<file path="src/rtl/regbank_seq_pkg.sv">
// Shared types for the registerbank instruction sequencer: FSM states,
// opcode values and the 16-bit instruction word layout.
package regbank_seq_pkg;

    localparam int INSTR_W = 16;
    localparam int OP_W    = 4;
    localparam int ADDR_W  = 4;
    localparam int TGT_W   = 2;
    localparam int ALU_W   = 3;
    localparam int RSVD_W  = 2;

    typedef enum logic [2:0] {
        ST_IDLE,
        ST_FETCH,
        ST_READ,
        ST_EXEC,
        ST_WB,
        ST_HALTED
    } state_t;

    // Opcodes 1-7 are ALU functions; A-E are undefined.
    typedef enum logic [OP_W-1:0] {
        OP_NOP  = 4'h0,
        OP_JMP  = 4'h8,
        OP_JZ   = 4'h9,
        OP_HALT = 4'hF
    } opcode_t;

    typedef struct packed {
        logic [OP_W-1:0]   op;
        logic [TGT_W-1:0]  target;
        logic [ADDR_W-1:0] src1;
        logic [ADDR_W-1:0] src2;
        logic [RSVD_W-1:0] rsvd;
    } instr_t;

endpackage

</file>
<file path="src/rtl/regbank_sequencer_if.sv">
// Instruction-fetch handshake between the sequencer (master) and
// instruction memory (slave).
interface regbank_sequencer_if;
    logic        fetchRequest;
    logic [15:0] fetchAddress;
    logic        fetchValid;
    logic [15:0] fetchData;

    modport master (output fetchRequest, output fetchAddress,
                    input  fetchValid,   input  fetchData);
    modport slave  (input  fetchRequest, input  fetchAddress,
                    output fetchValid,   output fetchData);
endinterface

</file>
<file path="src/rtl/seq_decode.sv">
// Combinational opcode classifier for the latched instruction register.
module seq_decode
    import regbank_seq_pkg::*;
(
    input  logic [OP_W-1:0]  op_i,
    output logic             isAlu_o,
    output logic             isJmp_o,
    output logic             isJz_o,
    output logic             isHalt_o,
    output logic             illegal_o,
    output logic [ALU_W-1:0] aluOp_o
);

    always_comb begin
        isAlu_o   = 1'b0;
        isJmp_o   = 1'b0;
        isJz_o    = 1'b0;
        isHalt_o  = 1'b0;
        illegal_o = 1'b0;
        aluOp_o   = '0;
        case (op_i)
            OP_NOP:  ;
            OP_JMP:  isJmp_o  = 1'b1;
            OP_JZ:   isJz_o   = 1'b1;
            OP_HALT: isHalt_o = 1'b1;
            default: begin
                // Low half of the opcode space is the ALU, the rest of the upper half is undefined.
                if (!op_i[3]) begin
                    isAlu_o = 1'b1;
                    aluOp_o = op_i[ALU_W-1:0];
                end else begin
                    illegal_o = 1'b1;
                end
            end
        endcase
    end

endmodule

</file>
<file path="src/rtl/regbank_sequencer.sv">
// Four-phase (FETCH/READ/EXEC/WB) instruction sequencer driving the
// registerbank read/write/jump controls and the ALU opcode.
module regbank_sequencer
    import regbank_seq_pkg::*;
#(
    parameter int FETCH_TIMEOUT = 16
) (
    input  logic                  clk,
    input  logic                  rst_n,
    input  logic                  start_i,
    input  logic [INSTR_W-1:0]    instructionPointer_i,
    input  logic                  zeroFlag_i,
    regbank_sequencer_if.master   fetch,
    output logic [ADDR_W-1:0]     source1Address_o,
    output logic [ADDR_W-1:0]     source2Address_o,
    output logic [TGT_W-1:0]      targetAddress_o,
    output logic                  targetWriteEnable_o,
    output logic                  jump_o,
    output logic [ALU_W-1:0]      aluOp_o,
    output logic                  halted_o,
    output logic                  illegalOp_o,
    output logic                  fetchError_o
);

    localparam int CNT_W = (FETCH_TIMEOUT > 0) ? $clog2(FETCH_TIMEOUT + 1) : 1;
    localparam logic [CNT_W-1:0] CNT_LAST = CNT_W'((FETCH_TIMEOUT > 0) ? FETCH_TIMEOUT - 1 : 0);
    localparam logic [CNT_W-1:0] CNT_SAT  = CNT_W'(FETCH_TIMEOUT);

    state_t               state_q;
    instr_t               instrReg_q;
    logic [INSTR_W-1:0]   fetchAddress_q;
    logic [CNT_W-1:0]     timeoutCnt_q;
    logic                 targetWriteEnable_q;
    logic                 jump_q;
    logic [ALU_W-1:0]     aluOp_q;
    logic                 illegalOp_q;
    logic                 fetchError_q;

    logic                 decAlu;
    logic                 decJmp;
    logic                 decJz;
    logic                 decHalt;
    logic                 decIllegal;
    logic [ALU_W-1:0]     decAluOp;
    logic                 timeoutExpired;
    logic                 unusedRsvd;

    seq_decode uDecode (
        .op_i      (instrReg_q.op),
        .isAlu_o   (decAlu),
        .isJmp_o   (decJmp),
        .isJz_o    (decJz),
        .isHalt_o  (decHalt),
        .illegal_o (decIllegal),
        .aluOp_o   (decAluOp)
    );

    // The fetch arriving in the expiry cycle still wins, because fetchValid is tested first.
    assign timeoutExpired = (FETCH_TIMEOUT != 0) && (timeoutCnt_q == CNT_LAST);
    assign unusedRsvd     = ^instrReg_q.rsvd;

    always_ff @(posedge clk or negedge rst_n) begin
        if (!rst_n) begin
            state_q             <= ST_IDLE;
            instrReg_q          <= '0;
            fetchAddress_q      <= '0;
            timeoutCnt_q        <= '0;
            targetWriteEnable_q <= 1'b0;
            jump_q              <= 1'b0;
            aluOp_q             <= '0;
            illegalOp_q         <= 1'b0;
            fetchError_q        <= 1'b0;
        end else begin
            targetWriteEnable_q <= 1'b0;
            jump_q              <= 1'b0;
            aluOp_q             <= '0;
            illegalOp_q         <= 1'b0;
            fetchError_q        <= 1'b0;
            case (state_q)
                ST_IDLE, ST_HALTED: begin
                    if (start_i) begin
                        state_q        <= ST_FETCH;
                        fetchAddress_q <= instructionPointer_i;
                        timeoutCnt_q   <= '0;
                    end
                end
                ST_FETCH: begin
                    if (fetch.fetchValid) begin
                        instrReg_q <= instr_t'(fetch.fetchData);
                        state_q    <= ST_READ;
                    end else if (timeoutExpired) begin
                        fetchError_q <= 1'b1;
                        state_q      <= ST_IDLE;
                    end else if (timeoutCnt_q != CNT_SAT) begin
                        timeoutCnt_q <= timeoutCnt_q + 1'b1;
                    end
                end
                ST_READ: begin
                    aluOp_q     <= decAluOp;
                    illegalOp_q <= decIllegal;
                    state_q     <= ST_EXEC;
                end
                ST_EXEC: begin
                    // Write and jump come from disjoint opcode classes, so they never coincide.
                    targetWriteEnable_q <= decAlu;
                    jump_q              <= decJmp | (decJz & zeroFlag_i);
                    state_q             <= ST_WB;
                end
                ST_WB: begin
                    if (decHalt) begin
                        state_q <= ST_HALTED;
                    end else begin
                        state_q        <= ST_FETCH;
                        fetchAddress_q <= instructionPointer_i;
                        timeoutCnt_q   <= '0;
                    end
                end
                default: state_q <= ST_IDLE;
            endcase
        end
    end

    assign fetch.fetchRequest = (state_q == ST_FETCH);
    assign fetch.fetchAddress = fetchAddress_q;
    assign halted_o           = (state_q == ST_HALTED);

    assign source1Address_o    = instrReg_q.src1;
    assign source2Address_o    = instrReg_q.src2;
    assign targetAddress_o     = instrReg_q.target;
    assign targetWriteEnable_o = targetWriteEnable_q;
    assign jump_o              = jump_q;
    assign aluOp_o             = aluOp_q;
    assign illegalOp_o         = illegalOp_q;
    assign fetchError_o        = fetchError_q;

endmodule
</file>
<file path="src/flat_wrapper.sv">
// flat-port wrapper written by rule: the top's interface ports become plain ports
module regbank_sequencer_flat import regbank_seq_pkg::*;
#(
    parameter int FETCH_TIMEOUT = 16
)
  (clk, rst_n, start_i, instructionPointer_i, zeroFlag_i, source1Address_o, source2Address_o, targetAddress_o, targetWriteEnable_o, jump_o, aluOp_o, halted_o, illegalOp_o, fetchError_o, fetch_fetchRequest, fetch_fetchAddress, fetch_fetchValid, fetch_fetchData);
  regbank_sequencer_if fetch_i ();
  input  logic clk;
  input  logic rst_n;
  input  logic start_i;
  input  logic [INSTR_W-1:0] instructionPointer_i;
  input  logic zeroFlag_i;
  output logic [ADDR_W-1:0] source1Address_o;
  output logic [ADDR_W-1:0] source2Address_o;
  output logic [TGT_W-1:0] targetAddress_o;
  output logic targetWriteEnable_o;
  output logic jump_o;
  output logic [ALU_W-1:0] aluOp_o;
  output logic halted_o;
  output logic illegalOp_o;
  output logic fetchError_o;
  output wire logic [$bits(fetch_i.fetchRequest)-1:0] fetch_fetchRequest;
  output wire logic [$bits(fetch_i.fetchAddress)-1:0] fetch_fetchAddress;
  input wire logic [$bits(fetch_i.fetchValid)-1:0] fetch_fetchValid;
  input wire logic [$bits(fetch_i.fetchData)-1:0] fetch_fetchData;
  assign fetch_fetchRequest = fetch_i.fetchRequest;
  assign fetch_fetchAddress = fetch_i.fetchAddress;
  assign fetch_i.fetchValid = fetch_fetchValid;
  assign fetch_i.fetchData = fetch_fetchData;
  regbank_sequencer #(.FETCH_TIMEOUT(FETCH_TIMEOUT)) u_core (.clk(clk), .rst_n(rst_n), .start_i(start_i), .instructionPointer_i(instructionPointer_i), .zeroFlag_i(zeroFlag_i), .fetch(fetch_i), .source1Address_o(source1Address_o), .source2Address_o(source2Address_o), .targetAddress_o(targetAddress_o), .targetWriteEnable_o(targetWriteEnable_o), .jump_o(jump_o), .aluOp_o(aluOp_o), .halted_o(halted_o), .illegalOp_o(illegalOp_o), .fetchError_o(fetchError_o));
endmodule
</file>
<file path="config.mk">
export PLATFORM = ihp-sg13g2
export DESIGN_NAME = regbank_sequencer_flat
export DESIGN_NICKNAME = d
export VERILOG_FILES = /design/src/rtl/regbank_seq_pkg.sv /design/src/rtl/regbank_sequencer_if.sv /design/src/rtl/seq_decode.sv /design/src/rtl/regbank_sequencer.sv /design/src/flat_wrapper.sv
export SDC_FILE = /design/constraint.sdc
export NUM_CORES = 1
export LEC_CHECK = 0
export BUFFER_PORTS_ARGS = -buffer_cell sg13g2_buf_4
export CORE_MARGIN = 30
export CORE_UTILIZATION = 40
export CTS_CLUSTER_DIAMETER = 150
export DETAILED_ROUTE_END_ITERATION = 16
export GPL_ROUTABILITY_DRIVEN = 0
export PLACE_DENSITY = 0.68
export SETUP_SLACK_MARGIN = 0.05
export SYNTH_ARGS = -nofsm -noshare
export SYNTH_HDL_FRONTEND = slang
export SYNTH_SLANG_ARGS = --single-unit
export TNS_END_PERCENT = 20
</file>
<file path="constraint.sdc">
create_clock -name clk -period 1.3 [get_ports clk]
set_input_delay 0.195 -clock clk [delete_from_list [all_inputs] [get_ports clk]]
set_output_delay 0.195 -clock clk [all_outputs]
set_load 0.05 [all_outputs]
</file>
==> results of run 1 <==
[sequential cells by signal, indices dropped and copies added, names as in the netlist]
| register | count |
|---|---|
| u_core.aluOp_o | 3 |
| u_core.fetch.fetchAddress | 16 |
| u_core.fetchError_o | 1 |
| u_core.illegalOp_o | 1 |
| u_core.instrReg_q | 4 |
| u_core.jump_o | 1 |
| u_core.source1Address_o | 4 |
| u_core.source2Address_o | 4 |
| u_core.state_q | 3 |
| u_core.targetAddress_o | 2 |
| u_core.targetWriteEnable_o | 1 |
| u_core.timeoutCnt_q | 5 |
[per-stage QoR]
stage                     setup WS [ns]  hold WS, ns  cells
final                             0.123        0.125    245
after detailed placement          0.118        0.282    231
after global routing             0.0265        0.105    245
after floorplan                   0.226        0.254    162
after global placement            0.130        0.278    231
after CTS                        0.0794        0.118    243
[logic make-up (layout without fill, tap and decap cells)]
| logic type | after synthesis | in the layout | share of synthesized area [%] |
|---|---|---|---|
| mux | 31 | 31 | 15.5 |
| xor+xnor | 1 | 1 | 0.400 |
| simple gates | 45 | 45 | 11.3 |
| buf+inv | 22 | 105 | 7.29 |
| flops | 45 | 45 | 60.7 |
| compound gates | 18 | 18 | 4.84 |
[what timing repair did]
item / CTS / global route
setup buffers: 0 / 2
endpoints found under the setup margin: 0 / 22
resized for setup: 0 / 4
[layer usage]
metal	wire length, um	vias up
Metal3	3680	16
Metal2	3430	598
Metal5	0	-
Metal1	-	754
Metal4	134	0
[where the power goes]
| part | internal, mW | total [mW] | switching (mW) |
|---|---|---|---|
| logic | 1.09 | 2.42 | 1.33 |
| clock network | 0.261 | 0.563 | 0.301 |
| registers | 2.67 | 2.92 | 0.243 |
[worst max-delay path, delay by kind of cell, from the launching register on]
| family | cells | cell delay, ns |
|---|---|---|
| flip-flops | 1 | 0.25 |
| buffers and inverters | 2 | 0.23 |
| AND/OR/NAND/NOR | 2 | 0.28 |
[final timing paths]
kind | end | cells past startpoint | start
worst max-delay path | fetch_fetchRequest | 4 | u_core.state_q[0]
worst min-delay path | u_core.fetchError_o | 2 | fetch_fetchValid
max in group asynchronous | u_core.fetch.fetchAddress[15] | 3 | rst_n
worst max register to register | u_core.timeoutCnt_q[0] | 6 | u_core.state_q[0]
min in group asynchronous | u_core.state_q[1] | 1 | rst_n
worst min register to register | u_core.timeoutCnt_q[4] | 1 | u_core.timeoutCnt_q[4]
[cell usage after synthesis]
cell,count
buf_4,1
nor2b_2,1
nor4_1,1
or2_1,2
nor3_1,6
nand4_1,4
inv_1,6
nor2b_1,4
nor2_2,1
o21ai_1,8
a221oi_1,1
nand2_2,1
buf_1,10
a22oi_1,2
nand3_1,4
buf_8,2
inv_2,1
nand2_1,3
nor2_1,7
dfrbpq_1,45
xor2_1,1
and2_1,7
a21o_1,1
a21oi_1,6
nand2b_1,3
mux2_1,31
buf_16,2
and3_1,1
[area by class of cell]
cell class | instances | area share, %
Clock buffer | 9 | 2.78
Timing Repair Buffer | 86 | 24.3
Multi-Input combinational cell | 95 | 24.7
Inverter | 7 | 0.848
Clock inverter | 3 | 0.347
Sequential cell | 45 | 47.0
==> metrics.cfg, run 1 <==
[cts]
cts_tree=built
root_buffer=buf_4
cts_buffer_depth=2
cts_max_level=3
clk_pin_slew_ns=0.05
cts.hold.buffers_added=0
insertion_delay_ns=0.22
cts_sinks=45
cts_buffers=9

[global_route]
busiest_layer=Metal2
grt_pass1_vias=1507
grtUsageTotal_pct=4.08
grt_pass1_wl_um=10500
gr-usage-metal3_pct=7.56
grt_start_max_net_pins=9
antenna_found_initial=0
grtUsagemetal2_pct=8.88
overflow=0
use_metal4_pct=0

[place]
hpwl_um=6020
placed_cell_area_mm2=0.00453
place.port_buffers=69

[synthesis]
synth_warnings=1
syn_nets=199
synth_seq_cells=45
netlist_instances=162
ys_top_cells_by_area=dfrbpq_1 61%, mux2_1 15%, buf_16 2.5%
yosys.area.top_type=dfrbpq_1
synth_top_area_share_pct=60.7
synth_area_mm2=0.00363
synth_cell_types=28
seq_area_frac_synth_pct=60.7
avgSynthCellArea_um2=22.4

[drt]
vias=1368
drt-initial-drc-count=43
wl_per_cell_um=29.6
ant_nets=0
drt_first_pass_iters=4
via_per_inst=5.58
drt-total-wl_um=7250
drc=0

[worst_setup_path]
crit_path_end_kind=primary output
crit_path_start_kind=flip-flop
rrSetupSlack_ns=0.17
cp.required_ns=1.11
crit_fanout=7
cpPeakStageDelay_ns=0.25
crit_chain=nor2b_2, nand2_2, inv_1, buf_4
crit_slowest_cell=dfrbpq_1
path_class=flip-flop to primary output
cp.arrival_ns=0.98

[power]
power_density_mw_per_mm2=1250
peakVddDrop_v=0.00881
power_mw=5.90
power.leakage_nw=307

[final_layout]
fin_util_pct=52.4
regArea_mm2=0.00221
stdcell_area_mm2=0.00470
fill_cells=476
drive_above_1_share_pct=36.7
final_cell_mix=80 x buf_4, 42 x dfrbpq_1, 31 x mux2_1, 12 x buf_1, 9 x inv_1
area_growth_syn_to_layout_pct=29.5
final_common_cell=buf_4
diodes=0
finalNetCount=281
multi_input_area_mm2=0.00116

[timing]
fin_crit_ns=1.18
rsz0062_at_grt=true
slew_headroom_pct=90.7
clock_skew_ns=0.00336
fmax_mhz=850
fanout_violations=0
worst_slew_pin_slew_ns=0.233
fin_tns_setup_ns=0
maxSlewViolCount=0
period_share_pct=90.5
finalHoldViolCount=0
setup_viol=0

[floorplan]
die_h_um=155
fp.dieW_um=155
core_area_mm2=0.00898
design.die.area_mm2=0.0241
start_util_pct=40.4
n_tap_cell=0
boundaryPins=72
rows=25

[status]
status=completed

[hold_path]
hold_class=primary input to flip-flop

[run]
cap_viol_max_count=0

Note: power is estimated with default switching activity, not from simulation.
==> run 2, diff against run 1 <==
CORE_UTILIZATION = 43   (was 40)
PLACE_DENSITY = 0.72   (was 0.68)
==> run 2 against run 1 <==
Effect of this change:
- via count rose by 1.2%
- critical endpoint unchanged
- power up 0.21%
- fmax shrank 1.2%
- largest power group unchanged
- hold slack worse by 0.0039 ns
- clock skew increased by 0.00080 ns
==> metrics.cfg, run 2 (synthesized netlist as in run 1, its figures left out) <==
[final_layout]
drive_above_1_share_pct=35.8  ; -0.96 points
largest_reg_flops=16  ; unchanged
area_growth_syn_to_layout_pct=29.3
final_common_cell=buf_4
final_cell_mix=78 x buf_4, 44 x dfrbpq_1, 31 x mux2_1, 13 x buf_1, 9 x inv_1
fin_util_pct=56.8  ; +4.4 points
finalNetCount=282  ; +0.36%
diodes=0  ; unchanged

[cts]
cts_tree=built
clk_pin_slew_ns=0.04  ; about the same
cts_max_level=3  ; unchanged
cts.hold.buffers_added=0  ; unchanged
cts_buffers=9  ; unchanged
root_buffer=buf_4
cts_buffer_depth=2  ; unchanged
cts_sinks=45  ; unchanged
insertion_delay_ns=0.23  ; about the same

[drt]
drt-total-wl_um=7460  ; +2.8%
wl_metal2_um=3500  ; +1.9%
via_per_inst=5.63  ; +0.83%
drt_first_pass_iters=4  ; unchanged
ant_nets=0  ; unchanged
drc=0  ; unchanged
drt-initial-drc-count=52  ; +21%
metal4WireLength_um=14  ; -90%
wl_per_cell_um=30.3  ; +2.4%
vias=1385  ; +1.2%
wl_metal3_um=3940  ; +7.1%

[worst_setup_path]
crit_path_end_kind=primary output
crit_slowest_cell=dfrbpq_2
cp.required_ns=1.11  ; about the same
crit_path_start_kind=flip-flop
path_class=flip-flop to primary output
cp.arrival_ns=1.00  ; +0.02 ns
cpPeakStageDelay_ns=0.23  ; -0.02 ns
crit_chain=nor2b_2, nand2_2, buf_1, inv_1, buf_4
crit_fanout=7  ; unchanged

[global_route]
overflow=0  ; unchanged
antenna_found_initial=0  ; unchanged
grt_pass1_vias=1568  ; +4.0%
busiest_layer=Metal2
grtUsagemetal2_pct=9.30  ; +0.42 points
grt_pass1_wl_um=11000  ; +4.6%
use_metal4_pct=0  ; unchanged
grtUsageTotal_pct=4.43  ; +0.35 points
gr-usage-metal3_pct=8.46  ; +0.90 points
grt_start_max_net_pins=9  ; unchanged

[power]
peakVddDrop_v=0.00640  ; -27%
power_density_mw_per_mm2=1260  ; +0.37%
power.leakage_nw=261  ; -15%

[hold_path]
hold_class=primary input to flip-flop

[floorplan]
n_tap_cell=0  ; unchanged
rows=24  ; -4.0%
die_h_um=152  ; -2.2%
fp.dieW_um=152  ; -2.2%
start_util_pct=43.9  ; +3.5 points
boundaryPins=72  ; unchanged
design.die.area_mm2=0.0231  ; -4.3%
core_area_mm2=0.00827  ; -7.9%

[timing]
fin_tns_setup_ns=0  ; unchanged
maxSlewViolCount=0  ; unchanged
fin_crit_ns=1.19  ; +0.0148 ns
period_share_pct=91.6  ; +1.1 points
fanout_violations=0  ; unchanged
setup_viol=0  ; unchanged
clock_skew_ns=0.00415  ; +0.000798 ns
slew_headroom_pct=90.3  ; -0.41 points
worst_slew_pin_slew_ns=0.243  ; +0.0103 ns
finalHoldViolCount=0  ; unchanged
fmax_mhz=839  ; -1.2%
rsz0062_at_grt=true

[place]
hpwl_um=6230  ; +3.5%
place.port_buffers=69  ; unchanged

[run]
cap_viol_max_count=0  ; unchanged

[status]
status=completed

run 2: changes by cell type in the layout (fill, tap and decap cells not counted):
cell,change
buf_2,+2
buf_1,+1
buf_4,-2
dfrbpq_2,-2
dfrbpq_1,+2
run 2: power breakdown:
group,total [mW],internal (mW),switching [mW]
Sequential,2.91,2.67,0.242
Clock,0.554,0.261,0.293
Combinational,2.45,1.08,1.37
Total,5.91,4.01,1.90
run 2: routing by layer:
metal	vias to the layer above	share of wire, %
Metal5	-	0
Metal4	0	0.19
Metal3	2	53
Metal2	628	47
Metal1	755	-
run 2: final timing paths:
kind                                            endpoint                    from  slack (ns)  cells after the start
setup / recovery                      fetch_fetchRequest       u_core.state_q[0]        0.11                      5
setup reg to reg           u_core.fetch.fetchAddress[13]   u_core.instrReg_q[12]        0.15                      6
min in group asynchronous         u_core.timeoutCnt_q[4]                   rst_n        0.18                      1
hold reg to reg                   u_core.timeoutCnt_q[4]  u_core.timeoutCnt_q[4]        0.29                      1
hold / removal                       u_core.fetchError_o        fetch_fetchValid        0.12                      2
max in group asynchronous   u_core.fetch.fetchAddress[6]                   rst_n        0.80                      3
run 2: what timing repair did:
item	4_1_cts	5_1_grt
setup endpoints to repair	1	18
pin swaps	0	1
cloned	0	0
resized for setup	1	2
setup buffers	1	1
run 2: metrics by stage:
| step | worst slack (ns) | total power, mW | cells | hold slack, ns | area (um^2) |
|---|---|---|---|---|---|
| floorplan | 0.226 | 4.69 | 162 | 0.254 | 3630 |
| global placement | 0.149 | 5.35 | 232 | 0.278 | 4530 |
| detailed placement | 0.114 | 5.38 | 232 | 0.278 | 4530 |
| CTS | 0.0891 | 5.97 | 245 | 0.109 | 4690 |
| global route | 0.0236 | 6.17 | 246 | 0.103 | 4700 |
| finish | 0.109 | 5.91 | 246 | 0.121 | 4700 |
run 2: final cells by class:
| class | count | area, um^2 |
|---|---|---|
| clock buffers | 9 | 131 |
| fillers | 435 | 3580 |
| inverters | 7 | 39.9 |
| clock inverters | 3 | 16.3 |
| multi-input cells | 95 | 1160 |
| repair buffers | 87 | 1140 |
| flip-flops and latches | 45 | 2210 |
run 2: worst max-delay path: cells and delay by family (launching register included):
kind | cells | cell delay, ns
buf+inv | 3 | 0.34
simple gates | 2 | 0.21
flops | 1 | 0.23
==> run 3, diff against run 2 <==
CAP_MARGIN = 5   (was unset)
CORE_UTILIZATION = 30   (was 43)
PLACE_DENSITY = 0.54   (was 0.72)
==> run 3 against run 2 <==
Effect of this change:
- combinational power about the same
- die area grew 25%
- fmax rose by 1.2%
- flip-flop and latch count did not move
- clock power is 2% higher
- design area increased by 0.70%
==> metrics.cfg, run 3 (synthesized netlist as in run 1, its figures left out) <==
[worst_setup_path]
reg2regPathDepth=8  ; +2
crit_path_end_kind=flip-flop
rrSetupSlack_ns=0.12  ; -0.03 ns
rr_startpoint=u_core.instrReg_q[15]
crit_fanout=6  ; -1
cp.required_ns=1.42  ; +0.31 ns
rr_endpoint=u_core.timeoutCnt_q[0]
path_class=flip-flop to flip-flop
crit_path_start_kind=flip-flop
cp.arrival_ns=1.29  ; +0.29 ns

[hold_path]
hold_class=primary input to flip-flop
min-delay-start=fetch_fetchValid
whs_endpoint=u_core.fetchError_o
holdPathStages=2  ; unchanged

[drt]
wl_metal3_um=3780  ; -4.1%
wl_metal2_um=3770  ; +7.8%
drt_first_pass_iters=4  ; unchanged
ant_nets=0  ; unchanged
drt-total-wl_um=7610  ; +2.0%
drc=0  ; unchanged
via_per_inst=5.64  ; +0.25%
drt-initial-drc-count=57  ; +9.6%
vias=1411  ; +1.9%
wl_per_cell_um=30.4  ; +0.34%
metal4WireLength_um=43  ; +210%

[floorplan]
die_h_um=170  ; +12%
n_tap_cell=0  ; unchanged
start_util_pct=30.3  ; -14 points
boundaryPins=72  ; unchanged
design.die.area_mm2=0.0289  ; +25%
rows=29  ; +21%
core_area_mm2=0.0120  ; +45%
fp.dieW_um=170  ; +12%

[final_layout]
fin_util_pct=39.4  ; -17 points
final_cell_mix=78 x buf_4, 43 x dfrbpq_1, 31 x mux2_1, 16 x buf_1, 9 x inv_1
final_common_cell=buf_4
diodes=0  ; unchanged
area_growth_syn_to_layout_pct=30.2
largest_reg_flops=16  ; unchanged
fill_cells=735  ; +69%
drive_above_1_share_pct=36.0  ; +0.23 points
regArea_mm2=0.00221  ; about the same
multi_input_area_mm2=0.00116  ; unchanged
finalNetCount=286  ; +1.4%

[cts]
cts_buffer_depth=2  ; unchanged
cts_sinks=45  ; unchanged
cts_max_level=3  ; unchanged
cts_tree=built
cts_buffers=9  ; unchanged
root_buffer=buf_4
clk_pin_slew_ns=0.05  ; about the same
insertion_delay_ns=0.23  ; about the same

[timing]
maxSlewViolCount=0  ; unchanged
fmax_mhz=849  ; +1.2%
worst_slew_pin_slew_ns=0.232  ; -0.0113 ns
fin_tns_setup_ns=0  ; unchanged
setup_viol=0  ; unchanged
slew_headroom_pct=90.8  ; +0.45 points
fin_crit_ns=1.18  ; -0.0136 ns
finalHoldViolCount=0  ; unchanged
clock_skew_ns=0.00552  ; +0.00136 ns
period_share_pct=90.6  ; -1.0 points
fanout_violations=0  ; unchanged
rsz0062_at_grt=true

[global_route]
grt_start_max_net_pins=9  ; unchanged
grt_pass1_vias=1544  ; -1.5%
antenna_found_initial=0  ; unchanged
grt_pass1_wl_um=11000  ; +0.13%
grtUsageTotal_pct=3.65  ; -0.78 points
overflow=0  ; unchanged

[power]
peakVddDrop_v=0.0103  ; +61%
power_density_mw_per_mm2=1250  ; -0.61%
power.leakage_nw=488  ; +87%

[status]
status=completed

[place]
hpwl_um=6160  ; -1.1%
place.port_buffers=69  ; unchanged

[run]
cap_viol_max_count=0  ; unchanged

-- run 3: cell count changes in the layout (fill, tap and decap cells not counted) --
cell,delta
buf_1,+3
buf_2,+1
dfrbpq_1,-1
dfrbpq_2,+1
-- run 3: repair_timing --
item / CTS / global route
endpoints found under the setup margin: 1 / 18
hold buffers: 0 / 0
setup buffers: 1 / 3
pin swaps: 0 / 1
resized for setup: 0 / 4
-- run 3: worst max path at each step --
stage | from | to | slack (ns)
after global placement | u_core.instrReg_q[15] | u_core.fetch.fetchAddress[6] | 0.13
after floorplan | u_core.state_q[0] | u_core.timeoutCnt_q[3] | 0.23
final | u_core.instrReg_q[15] | u_core.timeoutCnt_q[0] | 0.12
after global routing | u_core.instrReg_q[15] | u_core.fetch.fetchAddress[2] | 0.03
after CTS | u_core.state_q[0] | fetch_fetchRequest | 0.07
after detailed placement | u_core.instrReg_q[15] | u_core.fetch.fetchAddress[12] | 0.12
-- run 3: final cells by class --
| cell class | count | area share (%) |
|---|---|---|
| Clock buffer | 9 | 2.76 |
| Multi-Input combinational cell | 95 | 24.6 |
| Sequential cell | 45 | 46.7 |
| Inverter | 7 | 0.844 |
| Clock inverter | 3 | 0.345 |
| Timing Repair Buffer | 91 | 24.8 |
-- run 3: critical path, stage by stage (launching register included) --
cell and delay [ns]:
dfrbpq_1 0.24, nand4_1 0.11, buf_2 0.11, buf_1 0.07, buf_1 0.06, nor2_1 0.08, a21o_1 0.18, nor2_1 0.08
mux2_1 0.14
-- run 3: metrics by stage --
stage	setup slack (ns)	cell area, um^2	cells	hold slack (ns)	power (mW)
finish	0.122	4730	250	0.118	5.92
global route	0.0286	4730	250	0.0950	6.20
CTS	0.0702	4700	247	0.105	5.98
detailed placement	0.116	4550	234	0.281	5.39
global placement	0.128	4550	234	0.281	5.37
floorplan	0.226	3630	162	0.254	4.69
-- run 3: routing by layer --
layer | share of wire [%] | GRT usage [%] | vias to the layer above
Metal3 | 50 | 6.42 | 15
Metal5 | 0.092 | 0 | -
Metal4 | 0.57 | 0 | 2
Metal1 | - | - | 763
Metal2 | 50 | 8.38 | 631
-- run 3: power breakdown --
group | internal (mW) | switching [mW]
Sequential | 2.67 | 0.230
Combinational | 1.09 | 1.36
Clock | 0.261 | 0.306
